This design was run with a modified .lib file in place of the original IHP SG13G2 PDK's. Gate delays, capacitances and power were changed (see the excerpt below), so these are not the results of the original IHP SG13G2. The PDK's .lef, .gds and wire RC files are unchanged.

`config.mk`:
```
export PLATFORM = ihp-sg13g2
export DESIGN_NAME = multicycle_ctrl_flat
export DESIGN_NICKNAME = d
export VERILOG_FILES = /design/src/rtl/alu_pkg.sv /design/src/rtl/multicycle_ctrl_if.sv /design/src/rtl/multicycle_ctrl.sv /design/src/flat_wrapper.sv
export SDC_FILE = /design/constraint.sdc
export NUM_CORES = 1
export LEC_CHECK = 0
export ABC_AREA = 1
export BUFFER_PORTS_ARGS = -buffer_cell sg13g2_buf_4
export CAP_MARGIN = 20
export CELL_PAD_IN_SITES_DETAIL_PLACEMENT = 1
export CELL_PAD_IN_SITES_GLOBAL_PLACEMENT = 2
export CORE_MARGIN = 25
export CORE_UTILIZATION = 19
export DETAILED_ROUTE_END_ITERATION = 8
export GPL_TIMING_DRIVEN = 1
export LIB_FILES = /design/modified/sg13g2_stdcell_typ_1p20V_25C.lib
export MAX_ROUTING_LAYER = Metal4
export PLACE_DENSITY_LB_ADDON = 0.1
export SLEW_MARGIN = 15
export SYNTH_ARGS = -nofsm -noshare
export SYNTH_HDL_FRONTEND = slang
export SYNTH_SLANG_ARGS = --single-unit
```
`constraint.sdc`:
```
create_clock -name clk -period 1.3 [get_ports clk]
set_input_delay 0.13 -clock clk [delete_from_list [all_inputs] [get_ports clk]]
set_output_delay 0.13 -clock clk [all_outputs]
set_load 0.01 [all_outputs]
```
`src/rtl/alu_pkg.sv`:
```
// Shared ALU opcode enumeration used by the multicycle controller and the datapath.
package alu_pkg;
  typedef enum logic [3:0] {
    ALU_ADD,
    ALU_SUB,
    ALU_SLL,
    ALU_SLT,
    ALU_SLTU,
    ALU_XOR,
    ALU_SRL,
    ALU_SRA,
    ALU_OR,
    ALU_AND,
    ALU_COPY_B
  } alu_op_t;
endpackage

```
`src/rtl/multicycle_ctrl_if.sv`:
```
// Memory request handshake between the multicycle controller and memory.
//   mem_req   : controller requests a transfer (held until mem_ready)
//   mem_we    : 1 = store, 0 = load/fetch
//   addr_sel  : 0 = pc, 1 = alu_out
//   mem_ready : memory completes the transfer this cycle
interface multicycle_ctrl_if;
  logic mem_req;
  logic mem_we;
  logic addr_sel;
  logic mem_ready;

  modport master (output mem_req, mem_we, addr_sel, input mem_ready);
  modport slave  (input mem_req, mem_we, addr_sel, output mem_ready);
endinterface

```
`src/rtl/multicycle_ctrl.sv`:
```
// Multicycle RV32I control FSM. Sequences FETCH / DECODE / EXECUTE / MEM /
// writeback for the instruction held in IR, steering the ALU and datapath
// muxes and resolving branches from the ALU flags of the EXECUTE cycle.
// Ports:
//   clk, rst_n      : clock, synchronous active-low reset
//   instr           : current IR contents
//   mem             : memory request handshake (master side)
//   zero, lt, ltu   : ALU flags for the current cycle
//   alu_op, src_a_sel, src_b_sel : ALU operation and operand selects
//   ir_write, pc_write, pc_src   : IR/old_pc and PC load strobes, PC source
//   reg_write, wb_sel            : rd write strobe and writeback source
//   retire          : pulse on the last cycle of each instruction
//   illegal         : high while trapped
//   state_dbg       : current state encoding
module multicycle_ctrl
  import alu_pkg::*;
(
  input  logic                     clk,
  input  logic                     rst_n,
  input  logic [31:0]              instr,
  multicycle_ctrl_if.master        mem,
  input  logic                     zero,
  input  logic                     lt,
  input  logic                     ltu,
  output alu_op_t                  alu_op,
  output logic [1:0]               src_a_sel,
  output logic [1:0]               src_b_sel,
  output logic                     ir_write,
  output logic                     pc_write,
  output logic [1:0]               pc_src,
  output logic                     reg_write,
  output logic [1:0]               wb_sel,
  output logic                     retire,
  output logic                     illegal,
  output logic [2:0]               state_dbg
);

  localparam logic [6:0] OPC_OP     = 7'b0110011;
  localparam logic [6:0] OPC_OPIMM  = 7'b0010011;
  localparam logic [6:0] OPC_LOAD   = 7'b0000011;
  localparam logic [6:0] OPC_STORE  = 7'b0100011;
  localparam logic [6:0] OPC_BRANCH = 7'b1100011;
  localparam logic [6:0] OPC_JAL    = 7'b1101111;
  localparam logic [6:0] OPC_JALR   = 7'b1100111;
  localparam logic [6:0] OPC_LUI    = 7'b0110111;
  localparam logic [6:0] OPC_AUIPC  = 7'b0010111;

  typedef enum logic [2:0] {
    S_FETCH, S_DECODE, S_EXECUTE, S_MEM, S_MEM_WB, S_ALU_WB, S_LINK, S_TRAP
  } state_t;

  state_t state, state_nxt;

  logic [6:0] opcode;
  logic [2:0] f3;
  logic [6:0] f7;
  logic       known_opc, op_legal, br_legal, br_taken;
  logic       unused_fields;

  assign opcode = instr[6:0];
  assign f3     = instr[14:12];
  assign f7     = instr[31:25];
  // Register/immediate fields belong to the datapath.
  assign unused_fields = ^{instr[24:15], instr[11:7]};

  // Shared OP / OP-IMM mapping; alt selects SUB/SRA.
  function automatic alu_op_t arith_op(input logic [2:0] fn3, input logic alt);
    case (fn3)
      3'b000:  arith_op = alt ? ALU_SUB : ALU_ADD;
      3'b001:  arith_op = ALU_SLL;
      3'b010:  arith_op = ALU_SLT;
      3'b011:  arith_op = ALU_SLTU;
      3'b100:  arith_op = ALU_XOR;
      3'b101:  arith_op = alt ? ALU_SRA : ALU_SRL;
      3'b110:  arith_op = ALU_OR;
      default: arith_op = ALU_AND;
    endcase
  endfunction

  always_comb begin
    case (opcode)
      OPC_OP, OPC_OPIMM, OPC_LOAD, OPC_STORE, OPC_BRANCH,
      OPC_JAL, OPC_JALR, OPC_LUI, OPC_AUIPC: known_opc = 1'b1;
      default:                               known_opc = 1'b0;
    endcase
  end

  // funct7=0x20 only qualifies ADD->SUB and SRL->SRA.
  assign op_legal = (f7 == 7'h00) || ((f7 == 7'h20) && (f3 == 3'b000 || f3 == 3'b101));
  assign br_legal = (f3[2:1] != 2'b01);

  always_comb begin
    case (f3)
      3'b000:  br_taken = zero;
      3'b001:  br_taken = !zero;
      3'b100:  br_taken = lt;
      3'b101:  br_taken = !lt;
      3'b110:  br_taken = ltu;
      3'b111:  br_taken = !ltu;
      default: br_taken = 1'b0;
    endcase
  end

  always_ff @(posedge clk) begin
    if (!rst_n) state <= S_FETCH;
    else        state <= state_nxt;
  end

  always_comb begin
    state_nxt    = state;
    alu_op       = ALU_ADD;
    src_a_sel    = 2'd0;
    src_b_sel    = 2'd0;
    mem.mem_req  = 1'b0;
    mem.mem_we   = 1'b0;
    mem.addr_sel = 1'b0;
    ir_write     = 1'b0;
    pc_write     = 1'b0;
    pc_src       = 2'd0;
    reg_write    = 1'b0;
    wb_sel       = 2'd0;
    retire       = 1'b0;
    illegal      = 1'b0;
    state_dbg    = state;
    unique case (state)
      S_FETCH: begin
        mem.mem_req = 1'b1;
        src_a_sel   = 2'd1;
        src_b_sel   = 2'd2;
        if (mem.mem_ready) begin
          ir_write  = 1'b1;
          pc_write  = 1'b1;
          state_nxt = S_DECODE;
        end
      end
      S_DECODE: begin
        // alu_out latches old_pc+imm: the branch/JAL target.
        src_a_sel = 2'd2;
        src_b_sel = 2'd1;
        state_nxt = known_opc ? S_EXECUTE : S_TRAP;
      end
      S_EXECUTE: begin
        case (opcode)
          OPC_OP: begin
            alu_op    = arith_op(f3, f7 == 7'h20);
            state_nxt = op_legal ? S_ALU_WB : S_TRAP;
          end
          OPC_OPIMM: begin
            src_b_sel = 2'd1;
            alu_op    = arith_op(f3, (f3 == 3'b101) && f7[5]);
            state_nxt = S_ALU_WB;
          end
          OPC_LOAD, OPC_STORE: begin
            src_b_sel = 2'd1;
            state_nxt = S_MEM;
          end
          OPC_BRANCH: begin
            alu_op = ALU_SUB;
            if (br_legal) begin
              retire    = 1'b1;
              state_nxt = S_FETCH;
              if (br_taken) begin
                pc_write = 1'b1;
                pc_src   = 2'd1;
              end
            end else begin
              state_nxt = S_TRAP;
            end
          end
          OPC_JAL: begin
            pc_write  = 1'b1;
            pc_src    = 2'd1;
            state_nxt = S_LINK;
          end
          OPC_JALR: begin
            src_b_sel = 2'd1;
            pc_write  = 1'b1;
            pc_src    = 2'd2;
            state_nxt = S_LINK;
          end
          OPC_LUI: begin
            src_b_sel = 2'd1;
            alu_op    = ALU_COPY_B;
            state_nxt = S_ALU_WB;
          end
          OPC_AUIPC: begin
            src_a_sel = 2'd2;
            src_b_sel = 2'd1;
            state_nxt = S_ALU_WB;
          end
          default: state_nxt = S_TRAP;
        endcase
      end
      S_MEM: begin
        mem.mem_req  = 1'b1;
        mem.addr_sel = 1'b1;
        mem.mem_we   = (opcode == OPC_STORE);
        if (mem.mem_ready) begin
          if (opcode == OPC_STORE) begin
            retire    = 1'b1;
            state_nxt = S_FETCH;
          end else begin
            state_nxt = S_MEM_WB;
          end
        end
      end
      S_MEM_WB: begin
        reg_write = 1'b1;
        wb_sel    = 2'd1;
        retire    = 1'b1;
        state_nxt = S_FETCH;
      end
      S_ALU_WB: begin
        reg_write = 1'b1;
        retire    = 1'b1;
        state_nxt = S_FETCH;
      end
      S_LINK: begin
        src_a_sel = 2'd2;
        src_b_sel = 2'd2;
        reg_write = 1'b1;
        wb_sel    = 2'd2;
        retire    = 1'b1;
        state_nxt = S_FETCH;
      end
      S_TRAP: illegal = 1'b1;
    endcase
    // Reset is synchronous for the state, but outputs must go quiet at once
    // so an in-flight memory request is dropped in the reset cycle itself.
    if (!rst_n) begin
      alu_op       = ALU_ADD;
      src_a_sel    = 2'd0;
      src_b_sel    = 2'd0;
      mem.mem_req  = 1'b0;
      mem.mem_we   = 1'b0;
      mem.addr_sel = 1'b0;
      ir_write     = 1'b0;
      pc_write     = 1'b0;
      pc_src       = 2'd0;
      reg_write    = 1'b0;
      wb_sel       = 2'd0;
      retire       = 1'b0;
      illegal      = 1'b0;
      state_dbg    = 3'd0;
    end
  end

endmodule

```
`src/flat_wrapper.sv`:
```
// flat-port wrapper written by rule: the top's interface ports become plain ports
module multicycle_ctrl_flat import alu_pkg::*;
  (clk, rst_n, instr, zero, lt, ltu, alu_op, src_a_sel, src_b_sel, ir_write, pc_write, pc_src, reg_write, wb_sel, retire, illegal, state_dbg, mem_mem_req, mem_mem_we, mem_addr_sel, mem_mem_ready);
  multicycle_ctrl_if mem_i ();
  input  logic clk;
  input  logic rst_n;
  input  logic [31:0] instr;
  input  logic zero;
  input  logic lt;
  input  logic ltu;
  output alu_op_t alu_op;
  output logic [1:0] src_a_sel;
  output logic [1:0] src_b_sel;
  output logic ir_write;
  output logic pc_write;
  output logic [1:0] pc_src;
  output logic reg_write;
  output logic [1:0] wb_sel;
  output logic retire;
  output logic illegal;
  output logic [2:0] state_dbg;
  output wire logic [$bits(mem_i.mem_req)-1:0] mem_mem_req;
  output wire logic [$bits(mem_i.mem_we)-1:0] mem_mem_we;
  output wire logic [$bits(mem_i.addr_sel)-1:0] mem_addr_sel;
  input wire logic [$bits(mem_i.mem_ready)-1:0] mem_mem_ready;
  assign mem_mem_req = mem_i.mem_req;
  assign mem_mem_we = mem_i.mem_we;
  assign mem_addr_sel = mem_i.addr_sel;
  assign mem_i.mem_ready = mem_mem_ready;
  multicycle_ctrl u_core (.clk(clk), .rst_n(rst_n), .instr(instr), .mem(mem_i), .zero(zero), .lt(lt), .ltu(ltu), .alu_op(alu_op), .src_a_sel(src_a_sel), .src_b_sel(src_b_sel), .ir_write(ir_write), .pc_write(pc_write), .pc_src(pc_src), .reg_write(reg_write), .wb_sel(wb_sel), .retire(retire), .illegal(illegal), .state_dbg(state_dbg));
endmodule
```
`ihp-sg13g2_excerpts/config.mk`:
```
# Excerpt of ihp-sg13g2/config.mk
# A value set with ?= is a default, which the design's own settings replace.
export DONT_USE_CELLS += \
sg13g2_lgcp_1 \
sg13g2_sighold \
sg13g2_slgcp_1 \
sg13g2_dfrbp_2
export MIN_ROUTING_LAYER    ?= Metal2
export MAX_ROUTING_LAYER    ?= Metal5
```
`ihp-sg13g2_excerpts/tech.lef`:
```
# Excerpt of ihp-sg13g2/lef/sg13g2_tech.lef
LAYER Metal1
  TYPE ROUTING ;
  DIRECTION HORIZONTAL ;
  PITCH 0.42 ;
  WIDTH 0.16 ;
END Metal1
LAYER Metal2
  TYPE ROUTING ;
  DIRECTION VERTICAL ;
  PITCH 0.48 ;
  WIDTH 0.20 ;
END Metal2
LAYER Metal3
  TYPE ROUTING ;
  DIRECTION HORIZONTAL ;
  PITCH 0.42 ;
  WIDTH 0.20 ;
END Metal3
LAYER Metal4
  TYPE ROUTING ;
  DIRECTION VERTICAL ;
  PITCH 0.48 ;
  WIDTH 0.20 ;
END Metal4
LAYER Metal5
  TYPE ROUTING ;
  DIRECTION HORIZONTAL ;
  PITCH 0.42 ;
  WIDTH 0.20 ;
END Metal5
# Excerpt of ihp-sg13g2/lef/sg13g2_stdcell.lef
SITE CoreSite
  CLASS CORE ;
  SIZE 0.48 BY 3.78 ;
END CoreSite
```
`ihp-sg13g2_excerpts/setRC.tcl`:
```
# Excerpt of ihp-sg13g2/setRC.tcl
# Resistance in kohm and capacitance in pF, per um of wire. Final timing uses extracted values instead.
set_layer_rc -layer Metal2 -resistance 2.53519E-03 -capacitance 1.69121E-04
set_layer_rc -layer Metal3 -resistance 1.54329E-03 -capacitance 1.82832E-04
set_layer_rc -layer Metal4 -resistance 6.31424E-04 -capacitance 1.66454E-04
set_layer_rc -layer Metal5 -resistance 6.84051E-04 -capacitance 8.57431E-05
set_wire_rc -signal -resistance 2.07259E-03 -capacitance 1.73072E-04
set_wire_rc -clock -resistance 2.48603E-03 -capacitance 1.44812E-04
```
`ihp-sg13g2_excerpts/modified/cells.lib`:
```
/* Modified .lib (not the original IHP SG13G2 values) */
/* Excerpt of the modified library that the flow read. Cells: for some kinds of gate, the type with
   the most total area after synthesis of run 1. Some cells of the worst setup path after layout of
   run 1 are included. Some of that path's arcs have their delay table, with only the index points
   near the path's slews and loads. The other tables are samples, cut to their first index points.
   Everything else is left out. */
/* /design/modified/sg13g2_stdcell_typ_1p20V_25C.lib (modified) */
library (sg13g2_stdcell_typ_1p20V_25C) {
  delay_model : table_lookup;
  capacitive_load_unit (1,pf);
  leakage_power_unit : "1pW";
  time_unit : "1ns";
  voltage_unit : "1V";
  input_threshold_pct_fall : 50;
  input_threshold_pct_rise : 50;
  nom_voltage : 1.2;
  output_threshold_pct_fall : 50;
  output_threshold_pct_rise : 50;
  slew_lower_threshold_pct_fall : 20;
  slew_lower_threshold_pct_rise : 20;
  slew_upper_threshold_pct_fall : 80;
  slew_upper_threshold_pct_rise : 80;
  power_lut_template (POWER_7x7ds1) {
    variable_1 : input_transition_time;
    variable_2 : total_output_net_capacitance;
  }
  lu_table_template (TIMING_DELAY_7x7ds1) {
    variable_1 : input_net_transition;
    variable_2 : total_output_net_capacitance;
  }
  cell (sg13g2_a21oi_1) {
    area : 9.072;
    cell_leakage_power : 151.11;
    pin (Y) {
      direction : "output";
      function : "!((A1*A2)+B1)";
      internal_power () {
        related_pin : "B1";
        rise_power (POWER_7x7ds1) {
          index_1 ("0.0186, 0.0966, 0.174");
          index_2 ("0.001, 0.0234, 0.039");
          values ( \
            "0.00176382, 0.00211574, 0.00208328", \
            "0.00171707, 0.00192001, 0.00195778", \
            "0.00183819, 0.0018598, 0.0019066" \
          );
        }
      }
    }
    pin (A1) {
      direction : "input";
      capacitance : 0.00253169;
      rise_capacitance : 0.00250817;
      fall_capacitance : 0.00255521;
    }
    pin (A2) {
      direction : "input";
      capacitance : 0.00256157;
      rise_capacitance : 0.00260049;
      fall_capacitance : 0.00252265;
    }
    pin (B1) {
      direction : "input";
      capacitance : 0.00241776;
      rise_capacitance : 0.00247699;
      fall_capacitance : 0.00235854;
    }
  }
  cell (sg13g2_a21oi_2) {
    area : 14.5152;
    pin (Y) {
      direction : "output";
      function : "!((A1*A2)+B1)";
      timing () {
        related_pin : "A1";
        timing_sense : negative_unate;
        timing_type : combinational;
        cell_fall (TIMING_DELAY_7x7ds1) {
          index_1 ("0.0186, 0.0966, 0.174");
          index_2 ("0.001, 0.0468, 0.078");
          values ( \
            "0.0368164, 0.136302, 0.201782", \
            "0.0649984, 0.179173, 0.245123", \
            "0.0822786, 0.216739, 0.286486" \
          );
        }
      }
    }
    pin (A1) {
      direction : "input";
      capacitance : 0.00488295;
      rise_capacitance : 0.00483681;
      fall_capacitance : 0.00492909;
    }
    pin (A2) {
      direction : "input";
      capacitance : 0.00510744;
      rise_capacitance : 0.00518394;
      fall_capacitance : 0.00503093;
    }
    pin (B1) {
      direction : "input";
      capacitance : 0.00473769;
      rise_capacitance : 0.00485659;
      fall_capacitance : 0.00461879;
    }
  }
  cell (sg13g2_and2_1) {
    area : 9.072;
    cell_leakage_power : 355.034;
    pin (X) {
      direction : "output";
      function : "(A*B)";
      timing () {
        related_pin : "A";
        timing_sense : positive_unate;
        timing_type : combinational;
        cell_rise (TIMING_DELAY_7x7ds1) {
          index_1 ("0.0186, 0.0966, 0.174");
          index_2 ("0.001, 0.0234, 0.039");
          values ( \
            "0.0948054, 0.193167, 0.255663", \
            "0.140837, 0.24059, 0.302977", \
            "0.171044, 0.271979, 0.334689" \
          );
        }
      }
    }
    pin (A) {
      direction : "input";
      capacitance : 0.00236458;
      rise_capacitance : 0.00236626;
      fall_capacitance : 0.00236289;
    }
    pin (B) {
      direction : "input";
      capacitance : 0.00235859;
      rise_capacitance : 0.00240823;
      fall_capacitance : 0.00230895;
    }
  }
  cell (sg13g2_buf_4) {
    area : 14.5152;
    pin (X) {
      direction : "output";
      function : "A";
      timing () {
        related_pin : "A";
        timing_sense : positive_unate;
        timing_type : combinational;
        cell_rise (TIMING_DELAY_7x7ds1) {
          index_1 ("0.0186, 0.0966");
          index_2 ("0.001, 0.0936");
          values ( \
            "0.077949, 0.161119", \
            "0.123818, 0.208289" \
          );
        }
      }
    }
    pin (A) {
      direction : "input";
      capacitance : 0.0039613;
      rise_capacitance : 0.00412934;
      fall_capacitance : 0.00379327;
    }
  }
  cell (sg13g2_dfrbpq_1) {
    area : 48.9888;
    cell_leakage_power : 1163.98;
    pin (Q) {
      direction : "output";
      function : "IQ";
    }
    pin (CLK) {
      direction : "input";
      capacitance : 0.00276968;
      rise_capacitance : 0.00296935;
      fall_capacitance : 0.00253673;
    }
    pin (D) {
      direction : "input";
      capacitance : 0.00141962;
      rise_capacitance : 0.00140953;
      fall_capacitance : 0.00142972;
    }
    pin (RESET_B) {
      direction : "input";
      capacitance : 0.00508666;
      rise_capacitance : 0.00509659;
      fall_capacitance : 0.00507838;
    }
    ff (IQ,IQN) {
      clear : "RESET_B'";
      clocked_on : "CLK";
      next_state : "D";
    }
  }
  cell (sg13g2_dfrbpq_2) {
    area : 50.8032;
    pin (Q) {
      direction : "output";
      function : "IQ";
      timing () {
        related_pin : "CLK";
        timing_sense : non_unate;
        timing_type : rising_edge;
        cell_rise (TIMING_DELAY_7x7ds1) {
          index_1 ("0.0186, 0.0966, 0.174");
          index_2 ("0.001, 0.0468");
          values ( \
            "0.259592, 0.37083", \
            "0.317793, 0.429017", \
            "0.357608, 0.468807" \
          );
        }
      }
    }
    pin (CLK) {
      direction : "input";
      capacitance : 0.00277906;
      rise_capacitance : 0.00297907;
      fall_capacitance : 0.00254571;
    }
    pin (D) {
      direction : "input";
      capacitance : 0.00142328;
      rise_capacitance : 0.00141333;
      fall_capacitance : 0.00143324;
    }
    pin (RESET_B) {
      direction : "input";
      capacitance : 0.00513072;
      rise_capacitance : 0.00514108;
      fall_capacitance : 0.00512209;
    }
    ff (IQ,IQN) {
      clear : "RESET_B'";
      clocked_on : "CLK";
      next_state : "D";
    }
  }
  cell (sg13g2_inv_1) {
    area : 5.4432;
    cell_leakage_power : 94.5048;
    pin (Y) {
      direction : "output";
      function : "!(A)";
      timing () {
        related_pin : "A";
        timing_sense : negative_unate;
        timing_type : combinational;
        cell_fall (TIMING_DELAY_7x7ds1) {
          index_1 ("0.0186, 0.0966");
          index_2 ("0.001, 0.0234");
          values ( \
            "0.0198838, 0.0721482", \
            "0.0396842, 0.11785" \
          );
        }
      }
      internal_power () {
        related_pin : "A";
        rise_power (POWER_7x7ds1) {
          index_1 ("0.0186, 0.0966");
          index_2 ("0.001, 0.0234");
          values ( \
            "0.00116914, 0.00150345", \
            "0.0011688, 0.00131735" \
          );
        }
      }
    }
    pin (A) {
      direction : "input";
      capacitance : 0.00295347;
      rise_capacitance : 0.00300678;
      fall_capacitance : 0.00290018;
    }
  }
  cell (sg13g2_inv_2) {
    area : 7.2576;
    pin (Y) {
      direction : "output";
      function : "!(A)";
      timing () {
        related_pin : "A";
        timing_sense : negative_unate;
        timing_type : combinational;
        cell_fall (TIMING_DELAY_7x7ds1) {
          index_1 ("0.0186, 0.0966, 0.174");
          index_2 ("0.001, 0.0468, 0.078");
          values ( \
            "0.0173028, 0.0716669, 0.106156", \
            "0.0342181, 0.117249, 0.15504", \
            "0.0429622, 0.15119, 0.195612" \
          );
        }
      }
    }
    pin (A) {
      direction : "input";
      capacitance : 0.00584513;
      rise_capacitance : 0.00594969;
      fall_capacitance : 0.00574055;
    }
  }
  cell (sg13g2_nand2_1) {
    area : 7.2576;
    cell_leakage_power : 173.053;
    pin (Y) {
      direction : "output";
      function : "!(A*B)";
    }
    pin (A) {
      direction : "input";
      capacitance : 0.00354969;
      rise_capacitance : 0.003601;
      fall_capacitance : 0.00349839;
    }
    pin (B) {
      direction : "input";
      capacitance : 0.00366309;
      rise_capacitance : 0.00380812;
      fall_capacitance : 0.00351805;
    }
  }
  cell (sg13g2_nand2b_1) {
    area : 9.072;
    pin (Y) {
      direction : "output";
      function : "!(!A_N*B)";
      timing () {
        related_pin : "B";
        timing_sense : negative_unate;
        timing_type : combinational;
        cell_rise (TIMING_DELAY_7x7ds1) {
          index_1 ("0.0186, 0.0966");
          index_2 ("0.001, 0.0234");
          values ( \
            "0.0413276, 0.14297", \
            "0.0826959, 0.211448" \
          );
        }
      }
    }
    pin (A_N) {
      direction : "input";
      capacitance : 0.00275788;
      rise_capacitance : 0.00279468;
      fall_capacitance : 0.00272108;
    }
    pin (B) {
      direction : "input";
      capacitance : 0.00372121;
      rise_capacitance : 0.00386676;
      fall_capacitance : 0.00357566;
    }
  }
  cell (sg13g2_nor2_1) {
    area : 7.2576;
    cell_leakage_power : 101.996;
    pin (Y) {
      direction : "output";
      function : "!(A+B)";
      internal_power () {
        related_pin : "B";
        rise_power (POWER_7x7ds1) {
          index_1 ("0.0186, 0.0966");
          index_2 ("0.001, 0.0234, 0.039");
          values ( \
            "0.00212556, 0.00252312, 0.00252551", \
            "0.00204618, 0.0022821, 0.0023159" \
          );
        }
      }
    }
    pin (A) {
      direction : "input";
      capacitance : 0.00255417;
      rise_capacitance : 0.00253023;
      fall_capacitance : 0.00257811;
    }
    pin (B) {
      direction : "input";
      capacitance : 0.00245201;
      rise_capacitance : 0.00251393;
      fall_capacitance : 0.00239009;
    }
  }
  cell (sg13g2_nor2b_2) {
    area : 12.7008;
    pin (Y) {
      direction : "output";
      function : "!(A+!B_N)";
      timing () {
        related_pin : "B_N";
        timing_sense : positive_unate;
        timing_type : combinational;
        cell_rise (TIMING_DELAY_7x7ds1) {
          index_1 ("0.0966, 0.174, 0.3294");
          index_2 ("0.001, 0.0468");
          values ( \
            "0.186534, 0.403403", \
            "0.226928, 0.445066", \
            "0.286234, 0.50693" \
          );
        }
      }
    }
    pin (A) {
      direction : "input";
      capacitance : 0.00476419;
      rise_capacitance : 0.0048955;
      fall_capacitance : 0.00463288;
    }
    pin (B_N) {
      direction : "input";
      capacitance : 0.00225159;
      rise_capacitance : 0.00228902;
      fall_capacitance : 0.00221417;
    }
  }
  cell (sg13g2_o21ai_1) {
    area : 9.072;
    cell_leakage_power : 257.079;
    pin (Y) {
      direction : "output";
      function : "!((A1+A2)*B1)";
      timing () {
        related_pin : "A1";
        timing_sense : negative_unate;
        timing_type : combinational;
        cell_rise (TIMING_DELAY_7x7ds1) {
          index_1 ("0.0186, 0.0966");
          index_2 ("0.001, 0.0234, 0.039");
          values ( \
            "0.0802098, 0.268352, 0.397181", \
            "0.114418, 0.307238, 0.436406" \
          );
        }
      }
    }
    pin (A1) {
      direction : "input";
      capacitance : 0.00374242;
      rise_capacitance : 0.00384524;
      fall_capacitance : 0.0036396;
    }
    pin (A2) {
      direction : "input";
      capacitance : 0.00370807;
      rise_capacitance : 0.00391557;
      fall_capacitance : 0.00350056;
    }
    pin (B1) {
      direction : "input";
      capacitance : 0.00356269;
      rise_capacitance : 0.00366258;
      fall_capacitance : 0.0034628;
    }
  }
  cell (sg13g2_tiehi) {
    area : 7.2576;
    cell_leakage_power : 122.519;
    pin (L_HI) {
      direction : "output";
      function : "1";
    }
  }
  cell (sg13g2_xor2_1) {
    area : 14.5152;
    cell_leakage_power : 219.932;
    pin (X) {
      direction : "output";
      function : "(A^B)";
      timing () {
        related_pin : "A";
        timing_sense : non_unate;
        timing_type : combinational;
        cell_rise (TIMING_DELAY_7x7ds1) {
          index_1 ("0.0186, 0.0966, 0.174");
          index_2 ("0.001, 0.0234, 0.039");
          values ( \
            "0.0710587, 0.230707, 0.34005", \
            "0.105681, 0.270758, 0.380457", \
            "0.126868, 0.304472, 0.415089" \
          );
        }
      }
    }
    pin (A) {
      direction : "input";
      capacitance : 0.00586018;
      rise_capacitance : 0.00592992;
      fall_capacitance : 0.00579042;
    }
    pin (B) {
      direction : "input";
      capacitance : 0.00523832;
      rise_capacitance : 0.00532111;
      fall_capacitance : 0.00515554;
    }
  }
}
```
Results with the modified .lib:
### Cells and area after synthesis of run 1, for the excerpt's cell types

Cells by type
* a21oi_1: count 27, total area 244.9 um^2
* inv_1: count 39, total area 212.3 um^2
* nor2_1: count 25, total area 181.4 um^2
* dfrbpq_1: count 3, total area 147.0 um^2
* nand2_1: count 7, total area 50.8 um^2
* a21oi_2: count 2, total area 29.0 um^2
* inv_2: count 4, total area 29.0 um^2
* nand2b_1: count 3, total area 27.2 um^2
* xor2_1: count 1, total area 14.5 um^2
* nor2b_2: count 1, total area 12.7 um^2
* and2_1: count 1, total area 9.1 um^2
* o21ai_1: count 1, total area 9.1 um^2
* tiehi: count 1, total area 7.3 um^2
* other types (11): count 37, total area 408.2 um^2
* all cells: count 152, total area 1382.5 um^2

### Cell delays on the worst setup path of the routed design of run 1

Loads are pin plus wire capacitance. Wire resistance can move a delay away from a plain table lookup.

* path type: register -> output
* launch clock arrival: 0.1697 ns

Arc by arc
* dfrbpq_2: pins CLK->Q, transitions rise->rise, input wire delay 0.0000 ns, input transition 0.0302 ns, load 0.0134 pF, cell delay 0.2982 ns
* inv_2: pins A->Y, transitions rise->fall, input wire delay 0.0002 ns, input transition 0.0629 ns, load 0.0159 pF, cell delay 0.0498 ns
* nor2_2: pins A->Y, transitions fall->rise, input wire delay 0.0001 ns, input transition 0.0369 ns, load 0.0136 pF, cell delay 0.1336 ns
* inv_2: pins A->Y, transitions rise->fall, input wire delay 0.0001 ns, input transition 0.1164 ns, load 0.0102 pF, cell delay 0.0544 ns
* nor2_2: pins A->Y, transitions fall->rise, input wire delay 0.0001 ns, input transition 0.0367 ns, load 0.0073 pF, cell delay 0.1026 ns
* inv_1: pins A->Y, transitions rise->fall, input wire delay 0.0000 ns, input transition 0.0959 ns, load 0.0104 pF, cell delay 0.0721 ns
* nor2_2: pins A->Y, transitions fall->rise, input wire delay 0.0001 ns, input transition 0.0516 ns, load 0.0092 pF, cell delay 0.1197 ns
* nor2b_2: pins B_N->Y, transitions rise->rise, input wire delay 0.0001 ns, input transition 0.1264 ns, load 0.0104 pF, cell delay 0.2469 ns
* a21oi_2: pins A1->Y, transitions rise->fall, input wire delay 0.0001 ns, input transition 0.1366 ns, load 0.0087 pF, cell delay 0.0948 ns
* nand2b_1: pins B->Y, transitions fall->rise, input wire delay 0.0002 ns, input transition 0.0639 ns, load 0.0055 pF, cell delay 0.0889 ns
* buf_4: pins A->X, transitions rise->rise, input wire delay 0.0000 ns, input transition 0.0697 ns, load 0.0138 pF, cell delay 0.1195 ns

* arrival: 1.5514 ns
* data required time: 1.1700 ns
* setup slack: -0.3814 ns

Results with the modified .lib:
==> results.md, run 1 <==
| Result | Value | Unit |
|:---|:---|:---|
| Status | finished with violations | - |
| Failing checks | negative setup slack | - |
| Multi-input logic area | 1140 | sq um |
| Yosys cell types | 24 | - |
| Net switching share of the total power | 43.8 | % |
| Maximum number of pins on one net before global-route repair | 9 | - |
| Count of nets after finishing | 320 | - |
| Sequential element share of the synthesized area | 10.6 | % |
| Global-route usage over all layers | 6.96 | % |
| Register-to-register setup slack | -0.14 | ns |
| Number of hold buffers added after CTS | 0 | - |
| Int Pwr | 610 | uW |
| Number of flip-flops and latches in the synthesized netlist | 3 | - |
| Number of inserted diodes | 0 | - |
| Register area | 151 | sq um |
| Worst-case vdd ir drop | 3.24 | mV |
| CP Capture Type | primary output | - |
| Final core occ | 42.7 | % |
| I/O pin count | 61 | - |
| Registers with the most flip-flops | u_core.state: 3 flops | - |
| Total number of tap cells | 0 | - |
| CTS tree | built | - |
| GRT Residual Overflow | 0 | - |
| Post-detailed-route via-to-cell ratio | 4.88 | - |
| Number of cells on the worst reg-to-reg path | 9 | - |
| Number of antenna violations at the first check in global routing | 0 | - |
| Maximum net fanout on the critical path | 3 | - |
| Horizontal die dimension | 135 | um |
| Warning count from the yosys run | 1 | - |
| Library cell occupying the most area in the post-synthesis netlist | sg13g2_a21oi_1 | - |
| Cells taking the most area after synthesis | sg13g2_a21oi_1 (18%), sg13g2_inv_1 (15%), sg13g2_nor2_1 (13%) | - |
| Type of the setup path with the least slack | register to primary output | - |
| FP Rows | 22 | - |
| CP max stage cell | sg13g2_dfrbpq_2 | - |
| Non-filler cells in the finished layout | 281 | - |
| Relative contribution of the clock network to total power | 8.9 | % |
| Ratio of final minimum period to clock period | 129 | % |
| Clk buf depth | 2 | - |
| Clock slew at the register clock pins of the worst setup and hold paths | 0.03 | ns |
| Post-layout minimum cycle time | 1.68 | ns |
| I/O Buffers | 45 | - |
| Placer Congestion | 0.643 | - |
| Worst setup endpoint | retire | - |
| Clock Skews | 0.000645 | ns |
| Hold Path Depth | 3 | - |
| Max_slew headroom | 89.0 | % |
| Setup violations, final | 23 | - |
| Detailed-placement wirelength estimate | 4960 | um |
| Synth Area per Inst | 9.10 | sq um |
| Most flop-heavy register | u_core.state | - |
| Element type at the critical path start | register | - |
| Clock Tree Root | sg13g2_buf_4 | - |
| Peak per-stage delay on the critical path | 0.30 | ns |
| Arrival time of the worst setup path | 1.55 | ns |
| Cell occurring most often along the worst timing path | sg13g2_nor2_2 | - |
| Worst reg2reg startpoint | u_core.state[2] | - |
| Number of endpoints with negative hold slack in the final report | 0 | - |
| Top-count cell post-synth | sg13g2_inv_1 | - |
| Slew at the pin closest to its max-slew limit | 0.275 | ns |
| Area added between synthesis and finish | 117 | % |
| Count of final max-slew check failures | 0 | - |
| Part of the total power dissipated in combinational logic | 74.4 | % |
| Worst-Skew Late Latency | 0.17 | ns |
| Post-detailed-route DRC marker count | 0 | - |
| Top cell type's share of synthesized area | 17.7 | % |
| Detailed-route wire length | 6590 | um |
| Number of max-fanout violations in the final report | 0 | - |
| Number of CTS-inserted buffers | 3 | - |
| Average wire length per cell after detail routing | 23.5 | um |
| Global-route wire length before repair | 10300 | um |
| RSZ-0062 raised after global routing | true | - |
| Placed Cells incl. Taps | 252 | - |
| Drt first-iter violations | 64 | - |
| Proportion of layout cells with a drive suffix above 1 | 42.0 | % |
| Vias in the first global route | 1560 | - |
| CP Launch Point | u_core.state[1] | - |
| Overall power consumption | 1090 | uW |
| Max-cap viol count | 0 | - |
| Fin worst setup slack | -0.381 | ns |
| Hold crit path type | primary input to register | - |
| Via total after detailed routing | 1370 | - |
| Pleak | 0.482 | uW |
| Highest attainable clock frequency | 595 | MHz |
| Prevailing post-synth register cell | sg13g2_dfrbpq_1 | - |
| Die boundary height | 135 | um |
| Core region area | 7030 | sq um |
| Post-synthesis cell count | 152 | - |
| Leading cell types by count after synthesis | sg13g2_inv_1 (39), sg13g2_a21oi_1 (27), sg13g2_nor2_1 (25) | - |
| Number of antenna-violating nets in the routed design | 0 | - |
| Length of the first detailed-routing pass in iterations | 4 | - |
| Reg power frac | 16.7 | % |
| R2R Path End | u_core.state[2] | - |
| Data required time at the worst endpoint | 1.17 | ns |
| Area of the die | 18300 | sq um |
| Number of levels the H-tree was split into | 1 | - |
| Flip-flop count of the largest register, all copies and words added | 3 | - |
| List of cells traversed by the critical path | inv_2, nor2_2, inv_2, nor2_2, inv_1, nor2_2, nor2b_2, a21oi_2, nand2b_1, buf_4 | - |
| Initial cell density of the core | 19.7 | % |
| Net switching power | 477 | uW |
| Post-Route Hold Slack | 0.169 | ns |
| Power density cells | 362 | nW/um^2 |
| Total of fill cells in the finished design | 569 | - |
| # clock sinks | 3 | - |
| Total standard cell area after synthesis | 1380 | sq um |
worst max-delay path: cells and delay by family (launching register included):
kind                   cells  cell delay [ns]
and+or+nand+nor            5             0.69
DFF                        1             0.30
AOI/OAI and AO/OA          1             0.09
buffers and inverters      4             0.29
through the flow:
stage,instance area (sq um),setup slack (ns),setup TNS [ns]
floorplan,1410,-0.0342,-0.0381
global placement,2450,-0.153,-1.15
detailed placement,2450,-0.217,-2.05
CTS,2970,-0.283,-4.26
global route,3000,-0.477,-7.18
finish,3000,-0.381,-4.87
worst min-delay path by stage:
stage	slack [ns]	startpoint	to
floorplan	0.27	rst_n	u_core.state[0]
global placement	0.35	rst_n	u_core.state[0]
detailed placement	0.35	rst_n	u_core.state[0]
CTS	0.17	rst_n	u_core.state[0]
global route	0.16	rst_n	u_core.state[0]
finish	0.17	rst_n	u_core.state[0]
area by class of cell:
type / count / share of cell area, %
repair buffers: 123 / 46.3
multi-input cells: 105 / 37.9
clock inverters: 1 / 0.181
tie cells: 3 / 0.725
inverters: 43 / 8.40
clock buffers: 3 / 1.45
flip-flops and latches: 3 / 5.02
cells by family (layout without fill, tap and decap cells):
| family | Yosys count | after routing | synth area share (%) |
|---|---|---|---|
| XOR/XNOR | 1 | 1 | 1.05 |
| other | 1 | 3 | 0.525 |
| buffers and inverters | 43 | 170 | 17.5 |
| AO/OA/AOI/OAI | 36 | 36 | 26.1 |
| AND/OR/NAND/NOR | 68 | 68 | 44.2 |
| flip-flops | 3 | 3 | 10.6 |
what timing repair did:
item | 4_1_cts | 5_1_grt
pin swaps | 13 | 14
setup buffers | 41 | 9
setup endpoints to repair | 22 | 24
gates resized for setup | 41 | 21
cell usage in the layout (no fill, tap or decap), types with 4 or more instances in the layout:
cell type       instances
sg13g2_buf_1           65
sg13g2_nor3_2           7
sg13g2_nand2_1          5
sg13g2_inv_1           34
sg13g2_a21oi_2         11
sg13g2_buf_8           14
sg13g2_buf_4           38
sg13g2_buf_2            9
sg13g2_nand2_2          4
sg13g2_inv_2           10
sg13g2_a21oi_1         18
sg13g2_nor2_1          14
sg13g2_nor2_2          19
sg13g2_nand3_1          4
routing by layer:
layer	global-route usage, %	part of all wire, %	wire [um]
Metal5	-	0	0
Metal4	0	0.35	23
Metal3	7.64	41	2710
Metal2	13.0	59	3860
power groups by stage:
stage | Combinational [uW] | Clock, uW | Sequential (uW)
final | 809 | 96.7 | 182
after global placement | 514 | 0 | 177
after global routing | 899 | 111 | 184
after CTS | 692 | 97.8 | 179
after floorplan | 234 | 0 | 176
after detailed placement | 526 | 0 | 178
No activity file was read; power rests on OpenSTA's default activity.
==> run 2: changes to the inputs <==
==> constraint.sdc (replaced) <==
create_clock -name clk -period 1.3 [get_ports clk]
set_input_delay 0.13 -clock clk [delete_from_list [all_inputs] [get_ports clk]]
set_output_delay 0.13 -clock clk [all_outputs]
set_load 0.1 [all_outputs]
Results with the modified .lib:
==> run 2 against run 1 <==
- cell count up 4.3%
- first-iteration DRC count up 17%
- worst hold slack worse by 0.0030 ns
- largest power group unchanged
- critical endpoint unchanged
- combinational power up 52%
- total power up 39%
- sequential share of layout area down 0.46 points
- clock power down 2.5%
- via count up 0.73%
- register-to-register slack worse by 0.19 ns
- highest routed layer unchanged
- fmax down 3.9%
- die area unchanged
- the run still ends with negative setup slack unresolved
==> results.md, run 2 (same netlist as run 1, synthesis figures left out) <==
| Result | Value | Unit |
|:---|:---|:---|
| Number of inserted diodes | 0 | - |
| Placed Cells incl. Taps | 264 | - |
| Failing checks | negative setup slack | - |
| Highest attainable clock frequency | 572 | MHz |
| Pleak | 0.449 | uW |
| Non-filler cells in the finished layout | 293 | - |
| Number of endpoints with negative hold slack in the final report | 0 | - |
| Setup violations, final | 23 | - |
| Drt first-iter violations | 75 | - |
| Instance area at placement | 2610 | sq um |
| Detailed-placement wirelength estimate | 4960 | um |
| Net switching share of the total power | 55.3 | % |
| Int Pwr | 674 | uW |
| Net switching power | 833 | uW |
| Hold Path Depth | 3 | - |
| Min-delay src | rst_n | - |
| Number of cells on the worst reg-to-reg path | 17 | - |
| Clk buf depth | 2 | - |
| Global-route wire length before repair | 9860 | um |
| CP Capture Type | primary output | - |
| Number of levels the H-tree was split into | 1 | - |
| Part of the total power dissipated in combinational logic | 81.9 | % |
| Power density cells | 450 | nW/um^2 |
| Via total after detailed routing | 1380 | - |
| Post-detailed-route via-to-cell ratio | 4.71 | - |
| Most common library cell in the layout ignoring fill and taps | sg13g2_buf_1 | - |
| Worst setup endpoint | retire | - |
| Element type at the critical path start | register | - |
| Placer Congestion | 0.617 | - |
| Initial cell density of the core | 19.7 | % |
| Area of the die | 18300 | sq um |
| Reg power frac | 11.9 | % |
| Post-Route Hold Slack | 0.166 | ns |
| Core region area | 7030 | sq um |
| Data required time at the worst endpoint | 1.17 | ns |
| Ratio of final minimum period to clock period | 135 | % |
| Vias in the first global route | 1593 | - |
| Worst reg2reg startpoint | u_core.state[1] | - |
| Number of hold buffers added after CTS | 0 | - |
| Design area | 3350 | sq um |
| Type of the setup path with the least slack | register to primary output | - |
| R2R Path End | u_core.state[2] | - |
| Clock slew at the register clock pins of the worst setup and hold paths | 0.03 | ns |
| Clock Tree Root | sg13g2_buf_4 | - |
| Proportion of layout cells with a drive suffix above 1 | 46.1 | % |
| Flip-flop count of the largest register, all copies and words added | 3 | - |
| Number of antenna violations at the first check in global routing | 0 | - |
| Slew at the pin closest to its max-slew limit | 0.385 | ns |
| Highest-count cells in the layout ignoring fill and taps | sg13g2_buf_1 (68), sg13g2_inv_1 (28), sg13g2_buf_4 (27) | - |
| Number of CTS-inserted buffers | 3 | - |
| Detailed-route wire length | 6230 | um |
| Setup total negative slack | -5.04 | ns |
| Most flop-heavy register | u_core.state | - |
| Die boundary height | 135 | um |
| Number of max-fanout violations in the final report | 0 | - |
| Max_slew headroom | 84.6 | % |
| Average wire length per cell after detail routing | 21.3 | um |
| Maximum net fanout on the critical path | 3 | - |
| Arrival time of the worst setup path | 1.62 | ns |
| Registers with the most flip-flops | u_core.state: 3 flops | - |
| Clock Skews | 0.000404 | ns |
| I/O pin count | 61 | - |
| Status | finished with violations | - |
| Number of antenna-violating nets in the routed design | 0 | - |
| FP Rows | 22 | - |
| Worst-case vdd ir drop | 4.72 | mV |
| Horizontal die dimension | 135 | um |
| Register-to-register setup slack | -0.33 | ns |
| GRT Residual Overflow | 0 | - |
| Hold crit path type | primary input to register | - |
| Post-layout minimum cycle time | 1.75 | ns |
| Maximum number of pins on one net before global-route repair | 9 | - |
| RSZ-0062 raised after global routing | true | - |
| Fin worst setup slack | -0.449 | ns |
| Length of the first detailed-routing pass in iterations | 4 | - |
| # clock sinks | 3 | - |
| Relative contribution of the clock network to total power | 6.3 | % |
| Global-route usage over all layers | 6.58 | % |
| CTS tree | built | - |
| Count of final max-slew check failures | 0 | - |
| Count of nets after finishing | 332 | - |
| CP Launch Point | u_core.state[1] | - |
| Post-detailed-route DRC marker count | 0 | - |
| Max-cap viol count | 0 | - |
| I/O Buffers | 45 | - |
| Area added between synthesis and finish | 142 | % |
| Worst-Skew Late Latency | 0.17 | ns |
| Total number of tap cells | 0 | - |
-- run 2: cell types whose count changed in the layout (fill, tap and decap cells not counted), sizes merged --
cell  previous run  this run
buf            126       138
-- run 2: worst max-delay path, stage by stage (launching register included) --
cell and delay (ns):
sg13g2_dfrbpq_2 0.29, sg13g2_inv_2 0.05, sg13g2_nor2_2 0.13, sg13g2_inv_2 0.06
sg13g2_nor2_2 0.09, sg13g2_buf_1 0.10, sg13g2_inv_2 0.03, sg13g2_nor2_2 0.10
sg13g2_nor2b_2 0.24, sg13g2_a21oi_2 0.10, sg13g2_nand2b_1 0.12, sg13g2_buf_8 0.15
-- run 2: worst min path at each step --
stage	slack, ns	to
floorplan	0.27	u_core.state[0]
global placement	0.36	u_core.state[0]
detailed placement	0.37	u_core.state[0]
CTS	0.19	u_core.state[0]
global route	0.17	u_core.state[0]
finish	0.17	u_core.state[0]
-- run 2: layer usage --
metal | routed length [um] | GRT usage, % | vias to the layer above
Metal1 | - | - | 763
Metal2 | 4040 | 13.6 | 607
Metal3 | 2150 | 6.26 | 10
Metal4 | 52 | 0 | 0
Metal5 | 0 | - | -
-- run 2: area by class of cell --
type / count / area [sq um]
sequential: 3 / 152
tie: 3 / 21.8
inverter: 43 / 267
timing repair buffer: 135 / 1730
clock buffer: 3 / 43.5
multi-input combinational: 105 / 1130
fill: 541 / 3680
clock inverter: 1 / 5.44
-- run 2: what timing repair did --
action	in CTS	in global routing
gates resized for setup	37	38
pin swaps	6	13
setup buffers	35	17
hold endpoints to repair	0	0
setup endpoints to repair	21	25
-- run 2: per-stage QoR --
step | util (%) | setup WS (ns) | power [uW]
final | 47.7 | -0.449 | 1510
after global routing | 47.7 | -0.573 | 1610
after CTS | 44.6 | -0.380 | 1320
after detailed placement | 37.1 | -0.290 | 1090
after global placement | 37.1 | -0.259 | 1080
after floorplan | - | -1.65 | 789
-- run 2: power groups by stage --
stage | Sequential (uW) | Clock [uW] | Combinational [uW]
after CTS | 183 | 95.5 | 1040
after global placement | 182 | 0 | 895
after detailed placement | 184 | 0 | 902
after global routing | 182 | 106 | 1330
after floorplan | 182 | 0 | 607
final | 179 | 94.3 | 1230
==> run 3: changes to the inputs <==
--- a/config.mk
+++ b/config.mk
@@ -5,7 +5,6 @@
 export SDC_FILE = /design/constraint.sdc
 export NUM_CORES = 1
 export LEC_CHECK = 0
-export ABC_AREA = 1
 export BUFFER_PORTS_ARGS = -buffer_cell sg13g2_buf_4
 export CAP_MARGIN = 20
 export CELL_PAD_IN_SITES_DETAIL_PLACEMENT = 1
Results with the modified .lib:
==> run 3 against run 2 <==
- the flow still finishes with violations (negative setup slack)
- register-to-register slack better by 0.23 ns
- combinational power grew 12%
- worst hold slack better by 0.21 ns
- via count shrank 12%
- critical path depth shrank 4
- synthesized cell count is 12% lower
- setup slack gained 0.18 ns
==> results.md, run 3 <==
| Result | Value | Unit |
|:---|:---|:---|
| Most flop-heavy register | u_core.state | - |
| Total standard cell area after synthesis | 1360 | sq um |
| Worst-case vdd ir drop | 2.99 | mV |
| Registers with the most flip-flops | u_core.state: 3 flops | - |
| Design area | 3110 | sq um |
| Global-route usage over all layers | 6.10 | % |
| Instance area at placement | 2480 | sq um |
| Sequential element share of the synthesized area | 10.8 | % |
| Number of antenna violations at the first check in global routing | 0 | - |
| Post-detailed-route via-to-cell ratio | 4.98 | - |
| Arrival time of the worst setup path | 1.44 | ns |
| Worst reg2reg startpoint | u_core.state[1] | - |
| Vias in the first global route | 1350 | - |
| FP Rows | 22 | - |
| Maximum net fanout on the critical path | 3 | - |
| Library cell occupying the most area in the post-synthesis netlist | sg13g2_dfrbpq_1 | - |
| Element type at the critical path start | register | - |
| Fin worst setup slack | -0.272 | ns |
| RSZ-0062 raised after global routing | true | - |
| Number of max-fanout violations in the final report | 0 | - |
| Length of the first detailed-routing pass in iterations | 4 | - |
| CP Launch Point | u_core.state[2] | - |
| Yosys cell types | 28 | - |
| Placer Congestion | 0.664 | - |
| Area added between synthesis and finish | 128 | % |
| CP Capture Type | primary output | - |
| Register-to-register setup slack | -0.10 | ns |
| Prevailing post-synth register cell | sg13g2_dfrbpq_1 | - |
| Flip-flop count of the largest register, all copies and words added | 3 | - |
| Post-synthesis cell count | 134 | - |
| Synth Area per Inst | 10.2 | sq um |
| Highest attainable clock frequency | 636 | MHz |
| Count of final max-slew check failures | 0 | - |
| Average wire length per cell after detail routing | 24.0 | um |
| Horizontal die dimension | 135 | um |
| R2R Path End | u_core.state[0] | - |
| Most common library cell in the layout ignoring fill and taps | sg13g2_buf_1 | - |
| Total number of tap cells | 0 | - |
| Clock slew at the register clock pins of the worst setup and hold paths | 0.03 | ns |
| Highest-count cells in the layout ignoring fill and taps | sg13g2_buf_1 (40), sg13g2_buf_4 (29), sg13g2_buf_8 (26) | - |
| Number of CTS-inserted buffers | 3 | - |
| Number of levels the H-tree was split into | 1 | - |
| Maximum number of pins on one net before global-route repair | 9 | - |
| Post-layout minimum cycle time | 1.57 | ns |
| Ratio of final minimum period to clock period | 121 | % |
| Clk buf depth | 2 | - |
| Die boundary height | 135 | um |
| Max-cap viol count | 0 | - |
| Number of endpoints with negative hold slack in the final report | 0 | - |
| Proportion of layout cells with a drive suffix above 1 | 48.6 | % |
| Max_slew headroom | 87.9 | % |
| # clock sinks | 3 | - |
| Initial cell density of the core | 19.5 | % |
| Overall power consumption | 1660 | uW |
| GRT Residual Overflow | 0 | - |
| Number of hold buffers added after CTS | 0 | - |
| Worst-Skew Late Latency | 0.17 | ns |
| Data required time at the worst endpoint | 1.17 | ns |
| Power density cells | 534 | nW/um^2 |
| Status | finished with violations | - |
| Number of inserted diodes | 0 | - |
| Via total after detailed routing | 1219 | - |
| Detailed-route wire length | 5890 | um |
| Clock Skews | 0.000508 | ns |
| Cells taking the most area after synthesis | sg13g2_dfrbpq_1 (11%), sg13g2_a21oi_1 (8.0%), sg13g2_o21ai_1 (8.0%) | - |
| Number of antenna-violating nets in the routed design | 0 | - |
| Worst setup endpoint | retire | - |
| CTS tree | built | - |
| Detailed-placement wirelength estimate | 5000 | um |
| Top cell type's share of synthesized area | 10.8 | % |
| Count of nets after finishing | 284 | - |
| I/O Buffers | 45 | - |
| Clock Tree Root | sg13g2_buf_4 | - |
| Hold crit path type | primary input to register | - |
| Pleak | 0.495 | uW |
| I/O pin count | 61 | - |
| Slew at the pin closest to its max-slew limit | 0.304 | ns |
| Type of the setup path with the least slack | register to primary output | - |
| Warning count from the yosys run | 1 | - |
| Area of the die | 18100 | sq um |
| Leading cell types by count after synthesis | sg13g2_nand2_1 (13), sg13g2_nor2_1 (13), sg13g2_a21oi_1 (12), sg13g2_o21ai_1 (12), sg13g2_nor2b_1 (10) | - |
| Post-detailed-route DRC marker count | 0 | - |
| Core region area | 6990 | sq um |
| Number of cells on the worst reg-to-reg path | 6 | - |
| Setup violations, final | 19 | - |
| Drt first-iter violations | 23 | - |
| Failing checks | negative setup slack | - |
| Number of flip-flops and latches in the synthesized netlist | 3 | - |
| Global-route wire length before repair | 9050 | um |
run 3: changes by cell type after synthesis, sizes merged, moves of 3 or more:
cell	before	now
a21oi	29	12
and2	1	8
buf	0	6
inv	43	7
nand2	9	13
nand2b	3	7
nand3	4	7
nand3b	1	4
nor2	33	13
nor2b	5	11
o21ai	1	12
or2	0	5
run 3: kinds of logic (layout without fill, tap and decap cells):
| kind of cell | Yosys count | count (layout) | synth area share, % |
|---|---|---|---|
| muxes | 2 | 2 | 2.67 |
| other | 1 | 3 | 0.533 |
| and+or+nand+nor | 83 | 83 | 55.7 |
| DFF | 3 | 3 | 10.8 |
| AOI/OAI and AO/OA | 29 | 29 | 20.5 |
| xor gates and xnor gates | 3 | 3 | 3.20 |
| buffers and inverters | 13 | 122 | 6.53 |
run 3: where the power goes:
group,total (uW),internal (uW),switching (uW)
sequential,188,169,19.4
clock,91.9,62.8,28.8
combinational,1380,536,843
run 3: layout make-up:
cell class	instances	area, sq um
clock buffers	3	43.5
clock inverters	1	5.44
fillers	522	3880
inverters	7	52.6
multi-input cells	117	1270
flip-flops and latches	3	152
tie cells	3	21.8
repair buffers	111	1560
run 3: worst min path at each step:
| stage | end | slack [ns] | startpoint | cells past startpoint |
|---|---|---|---|---|
| 2_1_floorplan | u_core.state[2] | 0.29 | rst_n | 2 |
| 3_3_place_gp | u_core.state[0] | 0.53 | mem_mem_ready | 5 |
| 3_5_place_dp | u_core.state[1] | 0.56 | instr[30] | 4 |
| 4_1_cts | u_core.state[1] | 0.39 | instr[30] | 4 |
| 5_1_grt | u_core.state[0] | 0.40 | mem_mem_ready | 5 |
| 6_report | u_core.state[0] | 0.37 | mem_mem_ready | 5 |
run 3: per-layer routing:
metal   global-route usage, %  wire, um
Metal5                      -         0
Metal4                      0        32
Metal3                   6.42      2410
Metal2                   11.8      3450
run 3: metrics by stage:
step	worst slack [ns]	utilization, %	setup TNS (ns)	hold WS, ns	cells
5_1_grt	-0.380	44.5	-4.83	0.397	245
3_5_place_dp	-0.241	35.5	-1.91	0.564	229
4_1_cts	-0.260	42.3	-2.92	0.386	244
3_3_place_gp	-0.215	35.5	-1.88	0.535	229
6_report	-0.272	44.5	-2.76	0.374	245
2_1_floorplan	-1.34	-	-10.44	0.289	136
run 3: timing repair:
action,in CTS,in global routing
endpoints found under the setup margin,23,24
setup buffers,13,7
hold endpoints to repair,0,0
gates resized for setup,50,27
pin swaps,14,9
run 3: critical path: stages, from the launching register on:
cell and delay, ns:
sg13g2_dfrbpq_2 0.28, sg13g2_nand2b_1 0.18, sg13g2_buf_2 0.14, sg13g2_nor2_2 0.09, sg13g2_and2_2 0.20, sg13g2_nand2_2 0.09, sg13g2_nand3b_1 0.13, sg13g2_buf_8 0.16
